<file path="src/rtl/contrast_map_pkg.sv">
// rtl/contrast_map_pkg.sv - shared widths, output beat type and ROM address helper
package contrast_map_pkg;

    localparam int SAMPLE_W   = 7;
    localparam int CURVE_W    = 4;
    localparam int OUT_W      = 8;
    localparam int ROM_AW     = 11;
    localparam int FIFO_DEPTH = 3;

    localparam logic [CURVE_W-1:0] CURVE_IDENTITY = 4'd0;

    // One mapped sample with its framing markers, as stored in the output FIFO
    typedef struct packed {
        logic [OUT_W-1:0] data;
        logic             sof;
        logic             eol;
    } out_beat_t;

    localparam int BEAT_W = $bits(out_beat_t);

    // The curve selects a 128-entry page of the table; the sample indexes within it
    function automatic logic [ROM_AW-1:0] rom_addr(input logic [CURVE_W-1:0]  curve,
                                                   input logic [SAMPLE_W-1:0] sample);
        return {curve, sample};
    endfunction

endpackage

</file>
<file path="src/rtl/contrast_skid_fifo.sv">
// rtl/contrast_skid_fifo.sv - small circular FIFO holding mapped beats for the output port
module contrast_skid_fifo #(
    parameter int W     = 10,
    parameter int DEPTH = 3,
    localparam int CW   = $clog2(DEPTH + 1),
    localparam int PW   = $clog2(DEPTH)
) (
    input  logic          clk,
    input  logic          rst_n,
    input  logic          s_tvalid,
    input  logic [W-1:0]  s_tdata,
    output logic          m_tvalid,
    input  logic          m_tready,
    output logic [W-1:0]  m_tdata,
    output logic [CW-1:0] level
);

    localparam logic [CW-1:0] FULL = CW'(DEPTH);
    localparam logic [PW-1:0] LAST = PW'(DEPTH - 1);

    logic [W-1:0]  mem [DEPTH];
    logic [PW-1:0] wr_ptr;
    logic [PW-1:0] rd_ptr;
    logic          push;
    logic          pop;

    // A pop on an empty FIFO is ignored; a push into a full one only lands if a pop frees a slot
    assign pop      = m_tready && (level != '0);
    assign push     = s_tvalid && ((level != FULL) || pop);
    assign m_tvalid = (level != '0);
    assign m_tdata  = m_tvalid ? mem[rd_ptr] : '0;

    // Storage, pointers and occupancy; simultaneous push and pop leave the level unchanged
    always_ff @(posedge clk or negedge rst_n) begin
        if (!rst_n) begin
            for (int i = 0; i < DEPTH; i++) begin
                mem[i] <= '0;
            end
            wr_ptr <= '0;
            rd_ptr <= '0;
            level  <= '0;
        end else begin
            if (push) begin
                mem[wr_ptr] <= s_tdata;
                wr_ptr      <= (wr_ptr == LAST) ? '0 : wr_ptr + 1'b1;
            end
            if (pop) begin
                rd_ptr <= (rd_ptr == LAST) ? '0 : rd_ptr + 1'b1;
            end
            case ({push, pop})
                2'b10:   level <= level + 1'b1;
                2'b01:   level <= level - 1'b1;
                default: level <= level;
            endcase
        end
    end

endmodule

</file>
<file path="src/rtl/contrast_map_ctrl.sv">
// rtl/contrast_map_ctrl.sv - maps luminance samples through an external contrast table
module contrast_map_ctrl
    import contrast_map_pkg::*;
(
    input  logic                clk,
    input  logic                rst_n,
    input  logic                s_valid,
    output logic                s_ready,
    input  logic [SAMPLE_W-1:0] s_data,
    input  logic                s_sof,
    input  logic                s_eol,
    input  logic [CURVE_W-1:0]  curve_sel,
    output logic [ROM_AW-1:0]   rom_ad,
    output logic                rom_ce,
    output logic                rom_oce,
    output logic                rom_reset,
    input  logic [OUT_W-1:0]    rom_dout,
    output logic                m_valid,
    input  logic                m_ready,
    output logic [OUT_W-1:0]    m_data,
    output logic                m_sof,
    output logic                m_eol,
    output logic [CURVE_W-1:0]  cur_curve
);

    logic       run;
    logic       r1_valid;
    logic       r1_sof;
    logic       r1_eol;
    logic       accept;
    logic [1:0] fifo_level;
    out_beat_t  push_beat;
    out_beat_t  head_beat;

    // Admit a sample only if it is guaranteed a FIFO slot once its table read returns
    assign s_ready   = run && (({1'b0, fifo_level} + {2'b00, r1_valid}) <= 3'd2);
    assign accept    = s_valid && s_ready;
    assign rom_ce    = accept;
    assign rom_oce   = 1'b1;
    assign rom_reset = 1'b0;

    // A start-of-frame beat already uses the newly requested curve
    assign rom_ad = rom_addr(s_sof ? curve_sel : cur_curve, s_data);

    // Track the table read in flight, its framing markers and the per-frame curve
    always_ff @(posedge clk or negedge rst_n) begin
        if (!rst_n) begin
            run       <= 1'b0;
            r1_valid  <= 1'b0;
            r1_sof    <= 1'b0;
            r1_eol    <= 1'b0;
            cur_curve <= CURVE_IDENTITY;
        end else begin
            run      <= 1'b1;
            r1_valid <= accept;
            if (accept) begin
                r1_sof <= s_sof;
                r1_eol <= s_eol;
                if (s_sof) begin
                    cur_curve <= curve_sel;
                end
            end
        end
    end

    assign push_beat.data = rom_dout;
    assign push_beat.sof  = r1_sof;
    assign push_beat.eol  = r1_eol;

    contrast_skid_fifo #(
        .W     (BEAT_W),
        .DEPTH (FIFO_DEPTH)
    ) u_out_fifo (
        .clk      (clk),
        .rst_n    (rst_n),
        .s_tvalid (r1_valid),
        .s_tdata  (push_beat),
        .m_tvalid (m_valid),
        .m_tready (m_ready),
        .m_tdata  (head_beat),
        .level    (fifo_level)
    );

    assign m_data = head_beat.data;
    assign m_sof  = head_beat.sof;
    assign m_eol  = head_beat.eol;

endmodule

</file>
<file path="config.mk">
export PLATFORM = ihp-sg13g2
export DESIGN_NAME = contrast_map_ctrl
export DESIGN_NICKNAME = d
export VERILOG_FILES = /design/src/rtl/contrast_map_pkg.sv /design/src/rtl/contrast_skid_fifo.sv /design/src/rtl/contrast_map_ctrl.sv
export SDC_FILE = /design/constraint.sdc
export NUM_CORES = 1
export LEC_CHECK = 0
export ABC_AREA = 0
export BUFFER_PORTS_ARGS = -buffer_cell sg13g2_buf_2
export CORE_MARGIN = 18
export CORE_UTILIZATION = 27
export CTS_CLUSTER_DIAMETER = 60
export DETAILED_ROUTE_END_ITERATION = 10
export MAX_ROUTING_LAYER = Metal4
export PLACE_DENSITY = 0.55
export SYNTH_ARGS = -nofsm -noshare
export SYNTH_HDL_FRONTEND = slang
export SYNTH_SLANG_ARGS = --single-unit
</file>
<file path="constraint.sdc">
create_clock -name clk -period 1.2 [get_ports clk]
set_input_delay 0.06 -clock clk [delete_from_list [all_inputs] [get_ports clk]]
set_output_delay 0.06 -clock clk [all_outputs]
set_load 0.005 [all_outputs]
</file>
# After elaboration in Yosys (flattened, before gate mapping)
# Cells that the tools add are included.
[classes]
add_sub_neg = 5
order_cmp = 4
eq_ne = 5
muxes = 11
bitwise = 2
n_reduce_logical = 8
[ops]
columns = ["cell", "count"]
rows = [
  ["10-bit two-way mux", 4],
  ["30-bit bitwise mux", 1],
  ["10-bit binary-select mux with 2-bit select", 1],
  ["10-bit demux with 2-bit select", 1],
  ["2-bit by 1-bit adder with 2-bit output, second input constant", 3],
  ["2-bit equality test, second input constant", 3],
  ["3-bit greater-or-equal comparator, second input constant", 2],
  ["2-bit inverter with 3-bit output", 2],
  ["1-bit logical AND", 5],
  ["2-bit two-way mux", 2],
  ["4-bit two-way mux", 1],
  ["2-bit case mux with 2 select lines", 1],
  ["2-bit nonzero test", 2],
  ["2-bit by 1-bit adder with 3-bit output", 1],
  ["3-bit by 2-bit <= comparator with 1-bit output, second input constant", 1],
  ["3-bit by 1-bit less-than comparator with 1-bit output, second input constant", 1],
  ["2-bit by 1-bit equality test with 1-bit output, second input constant", 1],
  ["2-bit != test, second input constant", 1],
  ["2-bit by 1-bit subtractor with 2-bit output, second input constant", 1],
  ["1-bit logical OR", 1],
]
[word_totals]
ff_bits = 44
out_inout_bits = 30
word_cells = 46

# Logic depth before layout (Yosys ltp)
# Gate-level depths: netlist of run 1.
[depth]
depth_word = 6
depth_mapped = 5
depth_no_buf = 3

# Cells and area by module
# A second synthesis of run 1 with hierarchy kept.
[unflattened]
hier_cells = 166
area_unflattened_um2 = 3728.2
[by_module_without_submodules]
columns = ["module", "n_inst", "cells_each", "area_each_um2", "seq_area_each_um2"]
rows = [
  ["contrast_skid_fifo", 1, 132, 3027.9, 1763.6],
  ["contrast_map_ctrl", 1, 34, 700.4, 391.9],
]

# Worst setup path after synthesis of run 1
# No wires, ideal clock.
[synth_path]
path_kind = "reg-to-reg"
start = "register u_out_fifo.level[1]"
end = "register u_out_fifo.mem[20] (netlist bit)"
arrival_time_ps = 783
path_slack_ps = 295
path_stages_with_launch = 5
path_buffers = 1
synth_period_minus_slack_ps = 905
path_cell_list = "dfrbpq_1 > nand3b_1 > nand4_1 > buf_4 > mux2_1"
[synth_via]
elab_chain_cells = 4
elab_cells_between_ends = 5
[synth_lines]
columns = ["item", "line_no", "rtl"]
rows = [
  ["start, declared", "contrast_skid_fifo.sv:15", "output logic [CW-1:0] level"],
  ["start signal, assigned", "contrast_skid_fifo.sv:51", "2'b10: level <= level + 1'b1;"],
  ["start signal, assigned", "contrast_skid_fifo.sv:52", "2'b01: level <= level - 1'b1;"],
  ["start signal, assigned", "contrast_skid_fifo.sv:53", "default: level <= level;"],
  ["2-bit nonzero test", "contrast_skid_fifo.sv:28", "assign pop = m_tready && (level != '0);"],
  ["1-bit logical AND", "contrast_skid_fifo.sv:28", ""],
  ["1-bit logical OR (*)", "contrast_skid_fifo.sv:29", "assign push = s_tvalid && ((level != FULL) || pop);"],
  ["1-bit logical AND (*)", "contrast_skid_fifo.sv:29", ""],
  ["end signal, assigned by index", "contrast_skid_fifo.sv:44", "mem[wr_ptr] <= s_tdata;"],
  ["end, declared", "contrast_skid_fifo.sv:21", "logic [W-1:0] mem [DEPTH];"],
]
# Every way passes the cells marked *; elsewhere a longest branch is shown, timed or not.
# A chain may end at the register's enable or synchronous reset.

# Final worst setup path of run 1
[layout_path]
start = "register u_out_fifo.rd_ptr[0]"
end = "output m_eol"
[layout_via]
elab_chain_cells = 5
[layout_lines]
columns = ["item", "line_no", "rtl"]
rows = [
  ["start, declared", "contrast_skid_fifo.sv:23", "logic [PW-1:0] rd_ptr;"],
  ["start signal, assigned", "contrast_skid_fifo.sv:48", "rd_ptr <= (rd_ptr == LAST) ? '0 : rd_ptr + 1'b1;"],
  ["2-bit inverter with 3-bit output (implied by the code)", "contrast_skid_fifo.sv:31", "assign m_tdata = m_tvalid ? mem[rd_ptr] : '0;"],
  ["10-bit binary-select mux with 2-bit select", "contrast_skid_fifo.sv:31", ""],
  ["10-bit two-way mux (implied by the code) (2 in series)", "contrast_skid_fifo.sv:31", ""],
  ["10-bit two-way mux", "contrast_skid_fifo.sv:31", ""],
  ["end, declared", "contrast_map_ctrl.sv:22", "output logic m_eol,"],
]
# No other way between the ends. The select of a mux whose other input is x is not followed.

==> flow_summary_export.csv, run 1 <==
group,metric,value,unit
status,run_status,"finished, final reports clean",
logic_synthesis,synth.distinct_cells,25,
logic_synthesis,ys_warn_count,1,
place,globalplace.congestion,0.660,
finish,fin_cells,222,
setup_path,worstPathMaxFanout,8,
finish,final_cell_mix,"mux2_1, buf_2, dfrbpq_1",
floorplan,io_pins,55,
finish,design_area,0.00428,sq mm
routing,wl,6430,microns
logic_synthesis,synth_top_cells_by_area,"dfrbpq_1, mux2_1, a22oi_1",
finish,n_antenna_cell,0,
setup_path,cp-end-kind,"output port",
place,dpl.cell_count,209,
floorplan,core-area,0.0133,sq mm
clocking,htree_num_levels,3,
setup_path,cp.required,1.14,ns
pwr,p_switching,1.20,mW
timing,drv_fanout,0,
finish,drive_gt1_frac,0.275,
global_route,grt_pass1_wl,10100,microns
setup_path,crit_arrival,1.02,ns
pwr,swShare,0.225,
global_route,antenna_found_initial,0,
setup_path,crit_family,"buffers and inverters",
clocking,clock_path_buffers,2,
finish,area_delta_synth_final,14.2,%
logic_synthesis,synthFlopType,"dfrbpq_1",
pwr,p_int,4.15,mW
pwr,p_comb_frac,0.292,
routing,vias,1322,
setup_path,worstPathCellList,"buf_4 > mux2_1 > a22oi_1 > nor2_1 > buf_2",
floorplan,core.rowCount,30,
place,postPlaceCellArea,0.00411,sq mm
logic_synthesis,netlist.area_leader.share,0.575,
clocking,cts_tree,"done",
routing,wl_metal4,31,microns
routing,wl_metal2,3160,microns
setup_path,path_buf_inv,2,
place,dp_hpwl,4850,microns
logic_synthesis,syn_area_per_cell,22.4,sq um
logic_synthesis,ys_seq_area_frac,0.575,
setup_path,slowest_stage,"dfrbpq_2",
place,port_buffers,38,
timing,fin_skew,0.00259,ns
timing,hold_viol,0,
routing,post-route-drc-count,0,
logic_synthesis,ys_seq_elements,44,
floorplan,taps,0,
timing,finalCriticalPeriod,1.08,ns
pwr,seqPwrFrac,0.593,
run,drv_cap,0,
floorplan,initial_core_util,0.282,
pwr,cellLeakagePower,580,nW
logic_synthesis,netlist_instances,167,
floorplan,die_x,154,microns
timing,slew_violations,0,
timing,setup_viol,0,
pwr,pwr-share-clk,0.115,
clocking,cts.repair_timing.setup_buffer_count,0,
floorplan,dieArea,0.0237,sq mm
timing,tns,0,ns
clocking,cts.sinks,44,
global_route,grt_pass1_vias,1554,
logic_synthesis,synth_area,0.00375,sq mm
setup_path,crit_type,"reg2out",
pwr,irDropWorstVdd,11.9,mV
clocking,worstSkewPairLatency,0.23,ns
routing,firstDrtPassIters,4,
routing,drt_iter0_drc,25,
clocking,numCtsBuffers,9,
finish,final_nets,245,
floorplan,die_h,154,microns
logic_synthesis,yosysTopAreaCell,"dfrbpq_1",
finish,mostFrequentLayoutCell,"mux2_1",
finish,utilization,0.322,
global_route,gr-total-overflow,0,
pwr,power_density,1250,mW/mm^2
timing,slew_headroom,0.913,
timing,rsz0062_at_grt,"false",
timing,fin_crit_sh,0.900,
timing,worst_pin_slew,0.218,ns
clocking,cts_root_buffer,"buf_4",
global_route,track_usage,0.0547,
routing,wl_per_cell,29.0,microns
routing,ant_nets,0,
timing,max_freq,926,MHz
setup_path,critPathLaunchType,"flip-flop",
min_path,hp-class,"in2reg",
routing,wl_metal3,3240,microns
global_route,grt_max_degree,9,
clocking,clk_pin_slew,0.04,ns
setup_path,crit_path_max_incr_delay,0.23,ns
routing,viasPerCell,5.95,
==> path summary, 6_finish.rpt <==
| check | endpoint | slack [ns] | start | depth (start not counted) |
|---|---|---|---|---|
| worst max-delay path | m_eol | 0.12 | u_out_fifo.rd_ptr[0] | 5 |
| worst min-delay path | r1_eol | 0.02 | s_eol | 2 |
| worst max register to register | u_out_fifo.mem[3] | 0.14 | u_out_fifo.level[1] | 4 |
| worst min register to register | u_out_fifo.mem[11] | 0.32 | u_out_fifo.mem[11] | 1 |
| max in group asynchronous | u_out_fifo.mem[2] | 0.77 | rst_n | 3 |
| min in group asynchronous | run | 0.05 | rst_n | 1 |
==> stage by stage <==
step	hold WS [ns]	setup slack (ns)	power, mW
finish	0.0153	0.120	5.36
global route	0.00148	0.00510	5.70
CTS	0.00625	0.00375	5.40
detailed placement	0.120	0.154	4.79
global placement	0.120	0.189	4.77
floorplan	0.157	0.295	4.16
==> synth_stat cells (2+ instances only) <==
cell type	instances
mux2_1	51
nor2b_1	3
dfrbpq_1	44
buf_2	2
and2_1	2
a22oi_1	10
nand2_1	3
o21ai_1	6
buf_8	2
a21oi_1	2
buf_4	2
inv_1	6
nor2_1	11
buf_1	12
==> routing by layer <==
metal | global-route usage | vias to the layer above | part of all wire
Metal3 | 0.0735 | 4 | 0.50
Metal4 | 0.000194 | 0 | 0.0048
Metal5 | - | - | 0
Metal2 | 0.0846 | 600 | 0.49
Metal1 | - | 718 | -
==> power by group through the flow <==
| stage | Combinational, mW | Clock [mW] | Sequential (mW) |
|---|---|---|---|
| 4_1_cts | 1.59 | 0.630 | 3.18 |
| 3_3_place_gp | 1.56 | 0 | 3.20 |
| 3_5_place_dp | 1.58 | 0 | 3.20 |
| 5_1_grt | 1.77 | 0.680 | 3.25 |
| 2_1_floorplan | 1.04 | 0 | 3.12 |
| 6_report | 1.56 | 0.617 | 3.18 |
==> layout make-up <==
type / instances / area [sq um]
Clock buffer: 9 / 131
Clock inverter: 4 / 21.8
Fill cell: 890 / 9000
Inverter: 6 / 32.7
Multi-Input combinational cell: 97 / 1370
Sequential cell: 44 / 2160
Tie cell: 3 / 21.8
Timing Repair Buffer: 59 / 546
==> logic make-up (layout without fill, tap and decap cells) <==
family | Yosys count | after routing | synth area share
compound gates | 19 | 19 | 0.0517
xor+xnor | 1 | 1 | 0.00387
buf+inv | 24 | 78 | 0.0571
flops | 44 | 44 | 0.575
mux | 51 | 51 | 0.247
other cells | 2 | 3 | 0.00387
simple gates | 26 | 26 | 0.0610
==> worst register-to-register path: stages (launching register included) <==
cell	delay, ns
dfrbpq_1	0.25
nand3b_1	0.20
and4_1	0.16
buf_1	0.16
mux2_1	0.17
==> state kept, by name, indices dropped and copies added, names as in the netlist <==
signal / cells
run: 1
u_out_fifo.mem: 30
r1_eol: 1
u_out_fifo.level: 2
cur_curve: 4
u_out_fifo.rd_ptr: 2
r1_sof: 1
u_out_fifo.wr_ptr: 2
r1_valid: 1
==> what timing repair did <==
action                                  4_1_cts  5_1_grt
endpoints found under the setup margin        7       10
hold buffers                                  0        0
gates resized for setup                       1        5
No activity file was read; power rests on OpenSTA's default activity.
==> inputs of run 2 (changes only) <==
--- a/config.mk
+++ b/config.mk
@@ -17,2 +17,3 @@
 export SYNTH_HDL_FRONTEND = slang
+export SYNTH_HIERARCHICAL = 1
 export SYNTH_SLANG_ARGS = --single-unit
==> constraint.sdc (replaced) <==
create_clock -name clk -period 1.2 [get_ports clk]
set_input_delay 0.12 -clock clk [delete_from_list [all_inputs] [get_ports clk]]
set_output_delay 0.12 -clock clk [all_outputs]
set_load 0.005 [all_outputs]
==> flow_summary_export.csv, run 2 <==
group,metric,value,unit
setup_path,critPathLaunchType,"flip-flop",
finish,final_cell_mix,"mux2_1, dfrbpq_1, buf_2",
routing,post-route-drc-count,0,
setup_path,cp.required,1.08,ns
place,pre_cts_ws,0.156,ns
setup_path,slowest_stage,"dfrbpq_2",
logic_synthesis,synth_top_cells_by_area,"dfrbpq_1, mux2_1, a22oi_1",
timing,hold_viol,0,
logic_synthesis,post-synth-top-count-cell,"mux2_1",
setup_path,crit_path_max_incr_delay,0.23,ns
finish,final_nets,247,
logic_synthesis,ys_warn_count,4,
setup_path,cp_num_cells,5,
global_route,gr-total-overflow,0,
timing,fin_crit_sh,0.921,
finish,area_delta_synth_final,15.5,%
floorplan,core-area,0.0133,sq mm
pwr,p_int,4.15,mW
setup_path,crit_arrival,0.99,ns
finish,regMostFlops,"u_out_fifo/mem",
finish,fin_cells,224,
place,port_buffers,38,
logic_synthesis,netlist_instances,166,
timing,worst_pin_slew,0.219,ns
setup_path,worst-r2r-cell-count,4,
finish,largest_reg_flops,30,
timing,setup_viol,0,
timing,max_freq,905,MHz
min_path,hp-class,"in2reg",
setup_path,cp-end-kind,"output port",
global_route,track_usage,0.0539,
routing,wl_per_cell,28.5,microns
min_path,min_path_cells,2,
clocking,cts_tree,"done",
routing,ant_nets,0,
logic_synthesis,ys_seq_elements,44,
routing,drt_iter0_drc,54,
logic_synthesis,netlist.area_leader.share,0.578,
timing,hold_ws,0.0804,ns
floorplan,core.rowCount,30,
finish,mostFrequentLayoutCell,"mux2_1",
finish,top_regs,"u_out_fifo/mem (30), cur_curve (4)",
routing,firstDrtPassIters,4,
place,globalplace.congestion,0.618,
timing,slew_headroom,0.913,
clocking,htree_num_levels,3,
floorplan,dieArea,0.0236,sq mm
floorplan,die_h,154,microns
floorplan,taps,0,
clocking,cts.sinks,44,
logic_synthesis,synth_area,0.00373,sq mm
timing,finalCriticalPeriod,1.11,ns
routing,wl_metal4,50,microns
logic_synthesis,yosysTopAreaCell,"dfrbpq_1",
routing,wl,6390,microns
routing,wl_metal3,3230,microns
routing,vias,1286,
global_route,antenna_found_initial,0,
global_route,grt_max_degree,9,
routing,viasPerCell,5.74,
place,dpl.cell_count,211,
setup_path,worstPathMaxFanout,7,
status,run_status,"finished, final reports clean",
setup_path,crit_type,"reg2out",
timing,fin_ws,0.0949,ns
setup_path,worstPathCellList,"buf_4 > mux2_1 > a22oi_1 > nor2_1 > buf_2",
clocking,worstSkewPairLatency,0.23,ns
pwr,swShare,0.224,
floorplan,io_pins,55,
logic_synthesis,synth.distinct_cells,25,
clocking,cts_hold_buf,0,
routing,wl_metal2,3100,microns
logic_synthesis,ys_seq_area_frac,0.578,
pwr,irDropWorstVdd,5.71,mV
logic_synthesis,synthTopCellsByCount,"mux2_1, dfrbpq_1, buf_1, nor2_1, a22oi_1",
finish,drive_gt1_frac,0.268,
pwr,power,5.34,mW
logic_synthesis,synthFlopType,"dfrbpq_1",
finish,n_antenna_cell,0,
pwr,pwr-share-clk,0.114,
setup_path,crit_family,"flip-flops",
floorplan,initial_core_util,0.281,
pwr,p_switching,1.20,mW
pwr,cellLeakagePower,584,nW
clocking,numCtsBuffers,9,
run,drv_cap,0,
pwr,p_comb_frac,0.291,
timing,drv_fanout,0,
clocking,cts_root_buffer,"buf_4",
clocking,clk_pin_slew,0.04,ns
timing,slew_violations,0,
setup_path,path_buf_inv,2,
timing,tns,0,ns
global_route,grt_pass1_vias,1485,
place,dp_hpwl,4960,microns
clocking,clock_path_buffers,2,
pwr,power_density,1240,mW/mm^2
timing,fin_skew,0.00510,ns
logic_synthesis,syn_area_per_cell,22.5,sq um
floorplan,die_x,154,microns
pwr,seqPwrFrac,0.595,
global_route,grt_pass1_wl,9820,microns
[run 2: changes by cell type in the layout (fill, tap and decap cells not counted), sizes merged]
cell	change
buf	+2
[run 2: worst paths after layout]
kind / endpoint / slack, ns / from
worst max-delay path: m_data[7] / 0.09 / u_out_fifo/rd_ptr[0]
worst min-delay path: r1_eol / 0.08 / s_eol
worst max register to register: u_out_fifo/mem[23] / 0.15 / u_out_fifo/level[0]
worst min register to register: u_out_fifo/mem[19] / 0.32 / u_out_fifo/mem[19]
max in group asynchronous: u_out_fifo/mem[24] / 0.72 / rst_n
min in group asynchronous: cur_curve[2] / 0.11 / rst_n
[run 2: per-layer routing]
| metal | up-vias | track usage | share of wire |
|---|---|---|---|
| Metal1 | 720 | - | - |
| Metal2 | 556 | 0.0841 | 0.49 |
| Metal3 | 10 | 0.0717 | 0.51 |
| Metal4 | 0 | 0.000389 | 0.0078 |
| Metal5 | - | - | 0 |
[run 2: layout make-up]
class | instances | area [sq um]
inverters | 6 | 32.7
clock buffers | 9 | 131
tie cells | 3 | 21.8
repair buffers | 61 | 575
clock inverters | 4 | 21.8
flip-flops and latches | 44 | 2160
fillers | 864 | 8980
multi-input cells | 97 | 1370
[run 2: stage by stage]
stage | util | cell area [sq um]
floorplan | - | 3740
global route | 0.324 | 4310
global placement | 0.311 | 4120
detailed placement | 0.311 | 4120
CTS | 0.323 | 4290
finish | 0.324 | 4310
[run 2: cells by family (layout without fill, tap and decap cells)]
family	count (synthesis)	after routing	synth area share
xor+xnor	1	1	0.00389
simple gates	26	26	0.0613
flops	44	44	0.578
buf+inv	23	80	0.0526
other cells	2	3	0.00389
mux	51	51	0.248
compound gates	19	19	0.0520
[run 2: timing repair]
| item | CTS | global route |
|---|---|---|
| hold endpoints to repair | 0 | 0 |
| setup buffers | 0 | 0 |
| setup endpoints to repair | 4 | 12 |
| pin swaps | 0 | 1 |
| gates resized for setup | 3 | 6 |
[run 2: power groups by stage]
stage          sequential [mW]  combinational (mW)  clock (mW)
2_1_floorplan             3.12                1.03           0
3_3_place_gp              3.20                1.55           0
3_5_place_dp              3.21                1.57           0
4_1_cts                   3.19                1.58       0.626
5_1_grt                   3.25                1.74       0.691
6_report                  3.18                1.55       0.611
==> inputs of run 3 (changes only) <==
Settings changed: CORE_UTILIZATION 27 to 41, PLACE_DENSITY 0.55 to 0.74.
==> flow_summary_export.csv, run 3 (synthesis gave the netlist of run 2 again) <==
group,metric,value,unit
status,run_status,"finished, final reports clean",
setup_path,crit_path_max_incr_delay,0.21,ns
floorplan,io_pins,55,
finish,regMostFlops,"u_out_fifo/mem",
finish,drive_gt1_frac,0.278,
timing,setup_viol,0,
place,dpl.cell_count,210,
global_route,track_usage,0.0713,
routing,ant_nets,0,
global_route,grt_pass1_vias,1469,
global_route,grt_max_degree,9,
min_path,hp-class,"in2reg",
routing,viasPerCell,5.86,
setup_path,crit_type,"reg2out",
setup_path,worstPathMaxFanout,4,
finish,final_cell_mix,"mux2_1, dfrbpq_1, buf_2",
run,drv_cap,0,
setup_path,slowest_stage,"dfrbpq_2",
clocking,cts.sinks,44,
floorplan,die_x,131,microns
finish,n_antenna_cell,0,
global_route,antenna_found_initial,0,
clocking,cts_hold_buf,0,
timing,hold_viol,0,
place,globalplace.congestion,0.675,
timing,tns,0,ns
finish,final_nets,250,
clocking,clk_pin_slew,0.04,ns
place,dp_hpwl,4630,microns
floorplan,core.rowCount,24,
timing,max_freq,918,MHz
routing,firstDrtPassIters,4,
routing,wl_metal3,2970,microns
place,port_buffers,38,
routing,wl_per_cell,26.5,microns
setup_path,worstPathCellList,"buf_1 > mux2_1 > a22oi_1 > nor2_1 > buf_2",
routing,vias,1330,
routing,drt_iter0_drc,65,
finish,largest_reg_flops,30,
finish,fin_cells,227,
finish,top_regs,"u_out_fifo/mem (30), cur_curve (4)",
setup_path,cp.required,1.08,ns
pwr,cellLeakagePower,296,nW
clocking,clock_path_buffers,2,
timing,fin_crit_sh,0.908,
routing,post-route-drc-count,0,
floorplan,dieArea,0.0173,sq mm
routing,wl,6010,microns
routing,wl_metal4,42,microns
routing,wl_metal2,3000,microns
floorplan,core-area,0.00862,sq mm
setup_path,cp-end-kind,"output port",
clocking,htree_num_levels,3,
timing,slew_headroom,0.874,
finish,mostFrequentLayoutCell,"mux2_1",
place,pre_cts_ws,0.107,ns
pwr,power,5.41,mW
clocking,numCtsBuffers,9,
global_route,grt_pass1_wl,9500,microns
timing,fin_ws,0.111,ns
floorplan,initial_core_util,0.432,
setup_path,critPathLaunchType,"flip-flop",
timing,slew_violations,0,
floorplan,taps,0,
clocking,cts_root_buffer,"buf_4",
setup_path,crit_arrival,0.97,ns
timing,fin_skew,0.00547,ns
timing,drv_fanout,0,
pwr,power_density,1240,mW/mm^2
timing,worst_pin_slew,0.316,ns
clocking,worstSkewPairLatency,0.23,ns
clocking,cts_tree,"done",
timing,finalCriticalPeriod,1.09,ns
floorplan,die_h,131,microns
pwr,irDropWorstVdd,13.0,mV
finish,area_delta_synth_final,17.0,%
global_route,gr-total-overflow,0,
-- run 3: cell count changes in the layout (fill, tap and decap cells not counted), sizes merged --
cell	before	now
buf	70	73
-- run 3: what timing repair did --
action | CTS | global route
pin swaps | 0 | 2
setup buffers | 0 | 4
resized for setup | 5 | 9
setup endpoints to repair | 11 | 11
-- run 3: worst paths after layout --
kind	startpoint	to	slack, ns	cells past startpoint
min reg2reg	u_out_fifo/rd_ptr[1]	u_out_fifo/rd_ptr[1]	0.32	2
max	u_out_fifo/rd_ptr[0]	m_data[0]	0.11	5
min	s_eol	r1_eol	0.08	2
max reg2reg	u_out_fifo/level[0]	u_out_fifo/mem[11]	0.15	5
min in group asynchronous	rst_n	u_out_fifo/mem[27]	0.11	1
max in group asynchronous	rst_n	u_out_fifo/mem[16]	0.70	3
-- run 3: layout make-up --
class,instances,area [sq um]
fill,473,4260
sequential,44,2160
multi-input combinational,97,1370
timing repair buffer,64,628
clock buffer,9,131
inverter,6,32.7
clock inverter,4,21.8
tie,3,21.8
-- run 3: critical path, delay by kind of cell, from the launching register on --
family          cells  cell delay, ns
simple gates        1            0.04
buf+inv             2            0.23
flops               1            0.21
compound gates      1            0.08
mux                 1            0.19
-- run 3: per-layer routing --
metal / track usage / vias up / share of wire
Metal3: 0.0897 / 10 / 0.49
Metal4: 0.00273 / 0 / 0.0070
Metal5: - / - / 0
Metal2: 0.115 / 589 / 0.50
Metal1: - / 731 / -
-- run 3: through the flow --
step	cell area [sq um]	utilization	hold slack, ns
6_report	4360	0.506	0.0842
5_1_grt	4360	0.506	0.0623
4_1_cts	4280	0.497	0.0781
3_5_place_dp	4120	0.477	0.240
3_3_place_gp	4120	0.477	0.240
2_1_floorplan	3740	-	0.217
-- run 3: where the power goes --
group          internal [mW]  total [mW]  switching, mW
Sequential              2.91        3.17          0.257
Combinational           1.01        1.65          0.638
Clock                  0.285       0.598          0.313
